## src/rtl/run_dump_controller.sv

```systemverilog
// Run-control and data-memory dump unit: counts RUN cycles, detects halt from a
// stationary PC or a cycle-budget timeout, then stalls the core and streams memory out.
module run_dump_controller #(
  parameter int DATA_WIDTH     = 20,
  parameter int ADDRESS_WIDTH  = 8,
  parameter int MEM_SIZE       = 256,
  parameter int HALT_CYCLES    = 4,
  parameter int TIMEOUT_CYCLES = 1000000,
  parameter int CNT_WIDTH      = 32
) (
  input  logic                     clk,
  input  logic                     rst,
  input  logic [ADDRESS_WIDTH-1:0] pc,
  output logic                     core_stall,
  output logic                     mem_rd_en,
  output logic [ADDRESS_WIDTH-1:0] mem_rd_addr,
  input  logic [DATA_WIDTH-1:0]    mem_rd_data,
  output logic                     dump_valid,
  input  logic                     dump_ready,
  output logic [DATA_WIDTH-1:0]    dump_data,
  output logic [ADDRESS_WIDTH-1:0] dump_addr,
  output logic                     dump_last,
  output logic                     done,
  output logic                     timed_out,
  output logic [CNT_WIDTH-1:0]     cycle_count
);

  localparam int unsigned STABLE_W = $clog2(HALT_CYCLES + 1);
  localparam logic [ADDRESS_WIDTH-1:0] LAST_ADDR    = ADDRESS_WIDTH'(MEM_SIZE - 1);
  localparam logic [CNT_WIDTH-1:0]     TIMEOUT_LAST = CNT_WIDTH'(TIMEOUT_CYCLES - 1);
  localparam logic [STABLE_W-1:0]      HALT_LAST    = STABLE_W'(HALT_CYCLES - 1);
  localparam logic [STABLE_W-1:0]      HALT_MAX     = STABLE_W'(HALT_CYCLES);

  typedef enum logic [2:0] {RUN, FETCH, CAPTURE, SEND, DONE} state_t;

  state_t                   state, state_nxt;
  logic [ADDRESS_WIDTH-1:0] pc_prev;
  logic [ADDRESS_WIDTH-1:0] addr_cnt;
  logic                     prev_valid;
  logic [STABLE_W-1:0]      stable_cnt;
  logic                     same, halt_hit, timeout_hit, accept;

  assign same        = prev_valid && (pc == pc_prev);
  assign halt_hit    = same && (stable_cnt == HALT_LAST);
  assign timeout_hit = (cycle_count == TIMEOUT_LAST);
  assign accept      = (state == SEND) && dump_valid && dump_ready;
  assign dump_last   = dump_valid && (dump_addr == LAST_ADDR);

  always_ff @(posedge clk or posedge rst) begin
    if (rst) state <= RUN;
    else     state <= state_nxt;
  end

  always_comb begin
    state_nxt = state;
    unique case (state)
      RUN:     if (halt_hit || timeout_hit) state_nxt = FETCH;
      FETCH:   state_nxt = CAPTURE;
      CAPTURE: state_nxt = SEND;
      SEND:    if (accept) state_nxt = (addr_cnt == LAST_ADDR) ? DONE : FETCH;
      DONE:    state_nxt = DONE;
      default: state_nxt = RUN;
    endcase
  end

  always_comb begin
    mem_rd_en   = 1'b0;
    mem_rd_addr = '0;
    done        = 1'b0;
    if (state == FETCH) begin
      mem_rd_en   = 1'b1;
      mem_rd_addr = addr_cnt;
    end
    if (state == DONE) done = 1'b1;
  end

  always_ff @(posedge clk or posedge rst) begin
    if (rst) begin
      core_stall  <= 1'b0;
      timed_out   <= 1'b0;
      cycle_count <= '0;
      pc_prev     <= '0;
      prev_valid  <= 1'b0;
      stable_cnt  <= '0;
      addr_cnt    <= '0;
      dump_valid  <= 1'b0;
      dump_data   <= '0;
      dump_addr   <= '0;
    end else begin
      if (state == RUN) begin
        if (cycle_count != '1) cycle_count <= cycle_count + CNT_WIDTH'(1);
        prev_valid <= 1'b1;
        pc_prev    <= pc;
        if (!same)                     stable_cnt <= '0;
        else if (stable_cnt != HALT_MAX) stable_cnt <= stable_cnt + STABLE_W'(1);
        // Halt takes priority, so timed_out only marks a pure timeout.
        if (halt_hit || timeout_hit) begin
          core_stall <= 1'b1;
          timed_out  <= !halt_hit;
        end
      end
      if (state == CAPTURE) begin
        dump_data  <= mem_rd_data;
        dump_addr  <= addr_cnt;
        dump_valid <= 1'b1;
      end
      if (accept) begin
        dump_valid <= 1'b0;
        if (addr_cnt != LAST_ADDR) addr_cnt <= addr_cnt + ADDRESS_WIDTH'(1);
      end
    end
  end

endmodule

```

## config.mk

```make
export PLATFORM = asap7
export DESIGN_NAME = run_dump_controller
export DESIGN_NICKNAME = d
export VERILOG_FILES = /design/src/rtl/run_dump_controller.sv
export SDC_FILE = /design/constraint.sdc
export NUM_CORES = 1
export LEC_CHECK = 0
export BUFFER_PORTS_ARGS = -buffer_cell BUFx2_ASAP7_75t_R
export CORE_ASPECT_RATIO = 0.5
export CORE_MARGIN = 1
export CORE_UTILIZATION = 25
export CORNER = BC
export CTS_CLUSTER_SIZE = 30
export DETAILED_ROUTE_END_ITERATION = 10
export GPL_TIMING_DRIVEN = 0
export HOLD_SLACK_MARGIN = 5.0
export SETUP_SLACK_MARGIN = 20.0
export SLEW_MARGIN = 30
export SYNTH_ARGS = -nofsm -noshare
export SYNTH_HDL_FRONTEND = slang
export SYNTH_SLANG_ARGS = --single-unit
```

## constraint.sdc

```tcl
# times in ps, capacitances in fF
create_clock -name clk -period 290 [get_ports clk]
set_clock_uncertainty 15 [all_clocks]
set_input_delay 29 -clock clk [delete_from_list [all_inputs] [get_ports clk]]
set_output_delay 29 -clock clk [all_outputs]
set_load 2 [all_outputs]
```

==> out/results.txt, run 1 <==
Outcome -> finished clean
Hold Path Depth -> 4
Starting density of the core -> 25.4%
Inst Count DP -> 690
TritonRoute pass-1 iters -> 3
CTS Buf Count -> 9
Row Count -> 41
CP delay by family, top -> simple AND/OR/NAND/NOR gates
Antenna cells -> 0
Pwr dens -> 20500 nW/um2
Final hold violation count -> 0
CTS tree -> built
Final core utilization -> 34.0%
Final min period -> 266 ps
CTS max path bufs -> 2
Req. time, crit path -> 303 ps
Worst path cell trace -> OR4x1 -> OR5x1 -> OR5x1 -> BUFx6f -> NAND2x2 -> OR3x1 -> XNOR2x2
Top cells by area, synth -> DFFASRHQNx1 52%, OA21x2 6.1%, XNOR2x2 5.3%, INVx1 5.1%, OR3x1 3.5%
CP max FO -> 7
Final setup fails -> 0
Sequential area share after synthesis -> 51.7%
CP most frequent cell -> OR5x1
Slowest stage cell, crit path -> DFFASRHQNx1
Ys Warns -> 1
GRT overflow -> 0
Syn Area/Cell -> 0.151 um2
Vias per inst -> 6.04
Worst Path Arrival -> 280 ps
Yosys cell types -> 32
Post-synth design cell area -> 63.1 um2
Ys async rst share -> 100%
Post-DP HPWL -> 990 um
Die area -> 324 um2
Via count -> 4594
Worst relative slew slack -> 72.6%
Final worst setup slack -> 23.6 ps
Clock Sinks -> 86
Slew Limit Fails -> 0
Worst reg2reg path depth -> 7
Fin crit share -> 91.9%
Synth top area share -> 51.7%
First-pass GRT wire length -> 2160 um
PortBufs -> 104
Nets -> 706
CP bufs+invs -> 1
Syn Inst Count -> 417
Initial DRC count -> 64
Area grow syn2layout -> 33.5%
Peak Freq -> 3750 MHz
Routed Antenna Nets -> 0
Pre-CTS setup slack -> 6.02 ps
Chip width -> 24.5 um
Io pins -> 105
CTS clk-pin slew, worst paths -> 13 ps
Worst skew pair latency -> 42 ps
Drt total wl -> 1320 um
Overall routing resource usage -> 5.19%
Area leader, netlist -> DFFASRHQNx1
Peak VDD IR -> 4660 uV
Depth of the CTS H-tree -> 3
CP peak stage delay -> 52 ps
Finished Layout Cells -> 761
RSZ-0062 raised after global routing -> true
Core Box Area -> 248 um2
Root Driver -> BUFx8
Primary FF master, synth -> DFFASRHQNx1
Slew at the pin closest to its max-slew limit -> 87.6 ps
Setup TNS -> 0 ps
Reg2reg setup slack -> 24 ps
#FFs+latches synth -> 86
Endpoint class of the critical path -> register
Lkg Pwr -> 46.9 nW
DRC violations left -> 0
Die Span Y -> 13.2 um
Vias in the first global route -> 4493
GPL Wtd Cong -> 0.511
Share of layout cells above drive strength 1 -> 44.6%
Worst path depth -> 7
Critical path class -> register to register
Avg WL per Cell -> 1.73 um
Max cap viols -> 0
Pin count of the biggest net entering global routing -> 38
Worst hold-check path type -> input pin to register
CP Launch Type -> register
==> sequential cells by signal (all words and copies together) (netlist names) <==
signal,count
timed_out,1
stable_cnt,3
core_stall,1
dump_data,20
cycle_count,32
dump_valid,1
state,3
pc_prev,8
dump_addr,8
prev_valid,1
addr_cnt,8
==> kinds of logic after synthesis <==
kind of cell	count (synthesis)	synth area share, %
buf+inv	88	6.95
simple gates	143	21.6
xor+xnor	32	8.20
compound gates	67	11.5
other cells	1	0.0693
flops	86	51.7
==> final cells by class <==
cell class | instances | area [um2]
clock buffers | 11 | 1.98
well taps | 82 | 2.39
multi-input cells | 242 | 26.2
fillers | 1154 | 164
clock inverters | 4 | 0.365
flip-flops and latches | 86 | 32.6
inverters | 73 | 3.22
plain buffers | 15 | 1.20
tie cells | 86 | 3.76
repair buffers | 162 | 12.5
==> synth_stat cells (all sizes together) (2+ instances only) <==
master	instances
NOR2	17
XOR2	8
DFFASRHQN	86
AND3	5
NOR3	2
OR4	18
OAI21	7
NAND2	26
OA21	38
AOI21	5
OR5	6
BUF	15
INV	73
OR2	24
NAND3	2
OA22	2
XNOR2	24
AND4	3
OA211	3
AND2	9
AO21	8
AND5	6
OR3	25
==> placed cells by master, fill, tap and decap left out, types with 21 or more instances in the layout <==
cell         Yosys  final
BUFx2           12    156
INVx1           73     72
OR3x1           25     25
DFFASRHQNx1     86     86
XNOR2x2         21     21
OA21x2          38     38
TIEHIx1          1     86
OR2x2           24     24
NAND2x1         23     23
==> worst reg2reg max path: stages (launching register included) <==
cell,delay [ps]
DFFASRHQNx1,52
OR4x1,31
OR5x1,40
OR5x1,38
BUFx6f,18
NAND2x2,18
OR3x1,18
XNOR2x2,22
==> power by group <==
part	switching (mW)	leakage [nW]	total [mW]	internal (mW)
combinational	0.387	35.0	0.773	0.386
clock	0.168	2.03	0.356	0.188
sequential	0.0641	9.93	0.595	0.531
==> metrics by stage <==
stage          cell area [um2]  power, mW  hold WS [ps]
2_1_floorplan             66.8       1.17          18.9
3_3_place_gp              76.8       1.35          22.5
3_5_place_dp              77.5       1.35          22.3
4_1_cts                   83.4       1.73          5.18
5_1_grt                   84.3       1.80          5.66
6_report                  84.3       1.72          8.25
==> path summary, 6_finish.rpt <==
check,from,endpoint
max reg2reg,cycle_count[26]$_DFFE_PP0P_,cycle_count[2]$_DFFE_PP0P_
min in group asynchronous,rst,dump_data[14]$_DFFE_PP0P_
min reg2reg,prev_valid$_DFFE_PP0P_,prev_valid$_DFFE_PP0P_
min,mem_rd_data[15],dump_data[15]$_DFFE_PP0P_
max in group asynchronous,rst,cycle_count[1]$_DFFE_PP0P_
max,cycle_count[26]$_DFFE_PP0P_,cycle_count[2]$_DFFE_PP0P_
==> repair_timing <==
action | in CTS | in global routing
pin swaps | 2 | 11
cloned | 0 | 0
resized for setup | 0 | 1
setup buffers | 9 | 7
hold buffers | 39 | 1
endpoints found under the hold margin | 67 | 1
setup endpoints to repair | 18 | 8
==> per-layer routing <==
| layer | share of wire, % | wire [um] | global-route usage (%) | up-vias |
|---|---|---|---|---|
| M5 | 5.2 | 68 | 2.06 | 0 |
| M1 | - | - | - | 1779 |
| M2 | 38 | 506 | 11.1 | 2512 |
| M6 | 0 | 0 | 0 | 0 |
| M3 | 49 | 645 | 10.2 | 211 |
| M4 | 7.3 | 96 | 2.23 | 92 |
| M7 | 0 | 0 | 0 | - |
Note: power is estimated with default switching activity, not from simulation.
==> run 2: changes to the inputs <==
--- a/config.mk
+++ b/config.mk
@@ -6,7 +6,7 @@
 export NUM_CORES = 1
 export LEC_CHECK = 0
 export BUFFER_PORTS_ARGS = -buffer_cell BUFx2_ASAP7_75t_R
-export CORE_ASPECT_RATIO = 0.5
+export CORE_ASPECT_RATIO = 1.4
 export CORE_MARGIN = 1
 export CORE_UTILIZATION = 25
 export CORNER = BC
==> run 2 against run 1 <==
Total power decreased by 4.9%. Final cell count increased by 11%. Clock power decreased by 35%. Global-route usage increased by 0.31 points. Sequential share of layout area decreased by 1.3 points. Utilization increased by 0.99 points. Critical path depth unchanged. Combinational power increased by 5.3%.
==> out/results.txt, run 2 (synthesized netlist as in run 1, its figures left out) <==
Placed cell areas -> 79.1 um2 (+2.1%)
Lkg Pwr -> 47.2 nW (+0.57%)
DRC violations left -> 0 (unchanged)
Final min period -> 268 ps (+1.20 ps)
Multi-input logic area -> 26.4 um2 (+0.67%)
Antenna cells -> 0 (unchanged)
Hold path startpoint -> dump_ready
Worst hold endpoint -> state[2]$_DFFE_PP0P_
Largest register FFs -> 32 (unchanged)
Reg-to-Reg Start -> cycle_count[26]$_DFFE_PP0P_
Post-DP HPWL -> 1030 um (+4.4%)
Drt total wl -> 1410 um (+7.1%)
Switching Fraction -> 37.0% (+1.1 points)
M3 WL -> 764 um (+18%)
Max cap viols -> 0 (unchanged)
CTS Buf Count -> 9 (unchanged)
Finished Layout Cells -> 846 (+11%)
Nets -> 737 (+4.4%)
Worst Path Arrival -> 288 ps (+9 ps)
Share of layout cells above drive strength 1 -> 47.0% (+2.4 points)
Slowest stage cell, crit path -> DFFASRHQNx1
Req. time, crit path -> 311 ps (+7 ps)
Peak Freq -> 3740 MHz (-0.45%)
CP peak stage delay -> 54 ps (+2 ps)
PortBufs -> 104 (unchanged)
Depth of the CTS H-tree -> 3 (unchanged)
Worst relative slew slack -> 77.2% (+4.6 points)
Largest Register -> cycle_count
Outcome -> finished clean
Clock power share -> 14.1% (-6.5 points)
Leading cell type in the layout, fill and taps excluded -> BUFx2
Worst reg2reg path depth -> 7 (unchanged)
Inst Count DP -> 746 (+8.1%)
Die area -> 321 um2 (-0.91%)
First-pass GRT wire length -> 2270 um (+4.9%)
Clock Sinks -> 86 (unchanged)
CTS clk-pin slew, worst paths -> 19 ps (+5 ps)
Largest regs -> cycle_count (32), dump_data (20)
Hold Path Depth -> 5 (+1)
Final hold violation count -> 0 (unchanged)
Worst hold-check path type -> input pin to register
CP most frequent cell -> OR5x1
Slew at the pin closest to its max-slew limit -> 72.8 ps (-14.8 ps)
Via count -> 4745 (+3.3%)
Row Count -> 69 (+68%)
Slew Limit Fails -> 0 (unchanged)
M4 routed WL -> 70 um (-27%)
CP max FO -> 7 (unchanged)
CTS tree -> built
Area grow syn2layout -> 38.2%
Worst skew pair latency -> 48 ps (+6 ps)
P_int -> 1.03 mW (-6.5%)
Endpoint class of the critical path -> register
GPL Wtd Cong -> 0.538 (+5.2%)
Register area -> 32.6 um2 (unchanged)
Io pins -> 105 (unchanged)
Post-route cell area -> 87.2 um2 (+3.5%)
Worst path cell trace -> OR4x1 -> OR5x1 -> OR5x1 -> BUFx6f -> NAND2x2 -> OR3x1 -> XNOR2x2
Pwr dens -> 18800 nW/um2 (-8.1%)
Comb pwr share -> 49.7% (+4.9 points)
Root Driver -> BUFx4
CTS max path bufs -> 2 (unchanged)
Routed Antenna Nets -> 0 (unchanged)
Core Box Area -> 249 um2 (+0.57%)
GRT overflow -> 0 (unchanged)
Final setup fails -> 0 (unchanged)
Switching pwr -> 0.606 mW (-2.0%)
Most frequent cells in the layout -> 188 x BUFx2, 86 x DFFASRHQNx1, 86 x TIEHIx1
Initial DRC count -> 109 (+70%)
Vias in the first global route -> 4725 (+5.2%)
Overall routing resource usage -> 5.51% (+0.31 points)
Final worst setup slack -> 22.4 ps (-1.20 ps)
Reg2reg setup slack -> 22 ps (about the same)
TritonRoute pass-1 iters -> 3 (unchanged)
Worst reg2reg endpoint -> cycle_count[2]$_DFFE_PP0P_
Chip width -> 15.4 um (-37%)
Vias per inst -> 5.61 (-7.1%)
Starting density of the core -> 25.3% (-0.14 points)
Flop pwr share -> 36.3% (+1.8 points)
Final total power -> 1.64 mW (-4.9%)
Avg WL per Cell -> 1.67 um (-3.6%)
CP Launch Type -> register
Fin crit share -> 92.3% (+0.41 points)
Critical path class -> register to register
Top layer in use -> M5
Die Span Y -> 20.8 um (+57%)
Filler cells -> 1224 (+6.1%)
Pre-CTS setup slack -> -0.417 ps (-6.44 ps)
DRT M2 WL -> 518 um (+2.4%)
Final core utilization -> 35.0% (+0.99 points)
Peak VDD IR -> 3930 uV (-16%)
RSZ-0062 raised after global routing -> true
Pin count of the biggest net entering global routing -> 42 (+11%)
[run 2: changes by cell type in the layout (fill, tap and decap cells not counted), moves of 2 or more]
cell | before | now
BUFx8 | 10 | 0
BUFx2 | 156 | 188
BUFx4 | 0 | 9
INVx5 | 2 | 0
[run 2: final cells by class]
class,instances,area share [%]
clock buffers,11,1.22
well taps,138,4.61
repair buffers,193,17.0
inverters,73,3.70
flip-flops and latches,86,37.4
tie cells,86,4.31
multi-input cells,242,30.2
plain buffers,15,1.37
clock inverters,2,0.167
[run 2: power groups by stage]
| stage | logic (mW) | registers [mW] | clock network, mW |
|---|---|---|---|
| after floorplan | 0.560 | 0.607 | 0 |
| after global placement | 0.733 | 0.616 | 0 |
| after detailed placement | 0.739 | 0.613 | 0 |
| after CTS | 0.818 | 0.594 | 0.239 |
| after global routing | 0.857 | 0.600 | 0.252 |
| final | 0.814 | 0.595 | 0.231 |
[run 2: how the worst max path moves through the flow]
stage,from,endpoint,slack (ps),cells past startpoint
final,cycle_count[26]$_DFFE_PP0P_,cycle_count[2]$_DFFE_PP0P_,22,7
after global routing,cycle_count[26]$_DFFE_PP0P_,cycle_count[21]$_DFFE_PP0P_,17,7
after CTS,cycle_count[1]$_DFFE_PP0P_,cycle_count[21]$_DFFE_PP0P_,18,8
after detailed placement,cycle_count[1]$_DFFE_PP0P_,cycle_count[4]$_DFFE_PP0P_,-0.4,8
after global placement,cycle_count[0]$_DFFE_PP0P_,cycle_count[4]$_DFFE_PP0P_,-0.07,8
after floorplan,cycle_count[1]$_DFFE_PP0P_,cycle_count[21]$_DFFE_PP0P_,19,8
[run 2: critical path: cells and delay by family (launching register included)]
family                 cells  cell delay, ps
AND/OR/NAND/NOR            5             142
buffers and inverters      1              18
XOR/XNOR                   1              22
flip-flops                 1              54
[run 2: what timing repair did]
item,in CTS,in global routing
setup endpoints to repair,25,14
hold endpoints to repair,118,1
pin swaps,10,9
setup buffers,13,4
hold buffers,69,1
gates resized for setup,0,2
[run 2: stage by stage]
step           setup TNS, ps  hold slack, ps
2_1_floorplan              0            18.9
3_3_place_gp         -0.0745            22.8
3_5_place_dp          -0.774            23.1
4_1_cts                    0            5.45
5_1_grt                    0            7.75
6_report                   0            11.9
[run 2: metal layers]
| layer | global-route usage (%) | up-vias |
|---|---|---|
| M1 | - | 1839 |
| M2 | 11.1 | 2655 |
| M3 | 11.9 | 186 |
| M4 | 1.50 | 65 |
| M5 | 2.23 | 0 |
| M6 | 0 | 0 |
| M7 | 0 | - |
==> run 3: changes to the inputs <==
--- a/config.mk
+++ b/config.mk
@@ -8,12 +8,13 @@
 export BUFFER_PORTS_ARGS = -buffer_cell BUFx2_ASAP7_75t_R
 export CORE_ASPECT_RATIO = 1.4
 export CORE_MARGIN = 1
-export CORE_UTILIZATION = 25
+export CORE_UTILIZATION = 55
 export CORNER = BC
 export CTS_CLUSTER_SIZE = 30
 export DETAILED_ROUTE_END_ITERATION = 10
 export GPL_TIMING_DRIVEN = 0
 export HOLD_SLACK_MARGIN = 5.0
+export PLACE_DENSITY = 0.81
 export SETUP_SLACK_MARGIN = 20.0
 export SLEW_MARGIN = 30
 export SYNTH_ARGS = -nofsm -noshare
==> run 3 against run 2 <==
Largest power group unchanged. Utilization up 42 points. Critical path type unchanged. Sequential power about the same. Routed wire length fell by 6.4%. Worst setup slack worse by 2.2 ps. Total power up 5.4%. Sequential share of layout area rose by 0.46 points. Via count rose by 2.5%. First-iteration DRC count decreased by 3.7%. Largest cell class unchanged. Global-route usage rose by 4.6 points. Final area decreased by 1.2%. Hold slack got worse by 4.9 ps.
==> out/results.txt, run 3 (synthesized netlist as in run 1, its figures left out) <==
Fin crit share -> 93.0% (+0.77 points)
Overall routing resource usage -> 10.1% (+4.6 points)
Reg-to-Reg Start -> cycle_count[2]$_DFFE_PP0P_
Via count -> 4863 (+2.5%)
Placed cell areas -> 77.4 um2 (-2.1%)
Area grow syn2layout -> 36.5%
DRC violations left -> 0 (unchanged)
Row Count -> 46 (-33%)
Most frequent cells in the layout -> 181 x BUFx2, 86 x DFFASRHQNx1, 86 x TIEHIx1
Critical path capture point -> cycle_count[4]$_DFFE_PP0P_
Depth of the CTS H-tree -> 3 (unchanged)
Avg WL per Cell -> 1.66 um (-0.63%)
Post-route cell area -> 86.2 um2 (-1.2%)
Lkg Pwr -> 47.6 nW (+0.99%)
Pwr dens -> 20100 nW/um2 (+6.7%)
Multi-input logic area -> 26.4 um2 (unchanged)
Worst skew pair latency -> 48 ps (about the same)
CP max FO -> 7 (unchanged)
Post-DP HPWL -> 930 um (-10%)
Vias in the first global route -> 4724 (-0.021%)
Vias per inst -> 6.10 (+8.8%)
TritonRoute pass-1 iters -> 4 (+1)
Max cap viols -> 0 (unchanged)
Worst relative slew slack -> 68.1% (-9.1 points)
Worst hold-check path type -> input pin to register
Worst reg2reg path depth -> 8 (+1)
Clock Sinks -> 86 (unchanged)
RSZ-0062 raised after global routing -> true
Req. time, crit path -> 309 ps (-2 ps)
M4 routed WL -> 129 um (+84%)
Final setup fails -> 0 (unchanged)
Slew Limit Fails -> 0 (unchanged)
Share of layout cells above drive strength 1 -> 46.8% (-0.23 points)
Starting density of the core -> 56.3% (+31 points)
Final hold violation count -> 0 (unchanged)
Filler cells -> 551 (-55%)
Crit path from -> cycle_count[2]$_DFFE_PP0P_
Core Box Area -> 112 um2 (-55%)
Die Span Y -> 14.7 um (-29%)
Leading cell type in the layout, fill and taps excluded -> BUFx2
CTS max path bufs -> 2 (unchanged)
Finished Layout Cells -> 797 (-5.8%)
Worst reg2reg endpoint -> cycle_count[4]$_DFFE_PP0P_
PortBufs -> 104 (unchanged)
Largest regs -> cycle_count (32), dump_data (20)
Critical path class -> register to register
Pin count of the biggest net entering global routing -> 46 (+9.5%)
Largest Register -> cycle_count
GPL Wtd Cong -> 0.543 (+0.91%)
Inst Count DP -> 699 (-6.3%)
Nets -> 732 (-0.68%)
Setup TNS -> 0 ps (unchanged)
First-pass GRT wire length -> 2150 um (-5.3%)
CTS Buf Count -> 9 (unchanged)
Slew at the pin closest to its max-slew limit -> 102 ps (+29.1 ps)
DRT M2 WL -> 428 um (-17%)
Worst Path Arrival -> 288 ps (about the same)
Drt total wl -> 1320 um (-6.4%)
Routed Antenna Nets -> 0 (unchanged)
Top layer in use -> M5
Initial DRC count -> 105 (-3.7%)
M3 WL -> 713 um (-6.7%)
Root Driver -> BUFx4
Io pins -> 105 (unchanged)
Die area -> 162 um2 (-49%)
CP Launch Type -> register
Peak VDD IR -> 7170 uV (+82%)
Peak Freq -> 3710 MHz (-0.83%)
GRT overflow -> 0 (unchanged)
Endpoint class of the critical path -> register
Hold path startpoint -> pc[2]
Outcome -> finished clean
Final min period -> 270 ps (+2.23 ps)
Largest register FFs -> 32 (unchanged)
CTS clk-pin slew, worst paths -> 17 ps (about the same)
Register area -> 32.6 um2 (unchanged)
Reg2reg setup slack -> 20 ps (-2 ps)
CTS tree -> built
Chip width -> 11.1 um (-28%)
Antenna cells -> 0 (unchanged)
==> run 3: cell types whose count changed in the layout (fill, tap and decap cells not counted), sizes merged <==
cell	change
BUF	-2
INV	-1
==> run 3: routing by layer <==
metal	up-vias	track usage (%)
M3	309	22.7
M6	0	0
M5	0	3.43
M2	2667	20.0
M4	57	3.03
M1	1830	-
M7	-	0
==> run 3: worst max-delay path, stage by stage, from the launching register on <==
cell and delay, ps:
DFFASRHQNx1 45, OR5x1 34, BUFx3 17, OR4x1 32
OR5x1 37, BUFx6f 18, NAND2x2 16, OR5x1 22
XNOR2x1 16
==> run 3: area by class of cell <==
type	instances	share of cell area (%)
flip-flops and latches	86	37.8
multi-input cells	242	30.6
repair buffers	188	16.5
tie cells	86	4.37
inverters	73	3.74
well taps	92	3.11
clock buffers	14	2.35
plain buffers	15	1.39
clock inverters	1	0.0846
==> run 3: power by group <==
group	switching [mW]	internal, mW
Sequential	0.0651	0.528
Combinational	0.397	0.408
Clock	0.147	0.184
Total	0.608	1.12
==> run 3: timing repair <==
action,4_1_cts,5_1_grt
hold endpoints to repair,73,6
endpoints found under the setup margin,24,10
setup buffers,12,6
hold buffers,63,2
gates cloned,0,0
pin swaps,6,8
resized for setup,0,2
==> run 3: stage by stage <==
| stage | util, % | total power [mW] | hold WS [ps] | worst slack (ps) |
|---|---|---|---|---|
| after global routing | 76.9 | 1.78 | 5.04 | 14.2 |
| after global placement | 68.8 | 1.33 | 22.5 | 5.87 |
| after CTS | 76.0 | 1.72 | 5.75 | 19.4 |
| after floorplan | - | 1.17 | 18.9 | 19.2 |
| after detailed placement | 69.1 | 1.34 | 22.4 | 3.98 |
| final | 76.9 | 1.73 | 6.95 | 20.2 |
==> run 3: worst min-delay path by stage <==
stage,to,slack [ps],cells after the start
after global placement,prev_valid$_DFFE_PP0P_,22,1
final,pc_prev[2]$_DFFE_PP0P_,7,4
after global routing,pc_prev[2]$_DFFE_PP0P_,5,4
after floorplan,pc_prev[2]$_DFFE_PP0P_,19,1
after CTS,pc_prev[2]$_DFFE_PP0P_,6,4
after detailed placement,prev_valid$_DFFE_PP0P_,22,1
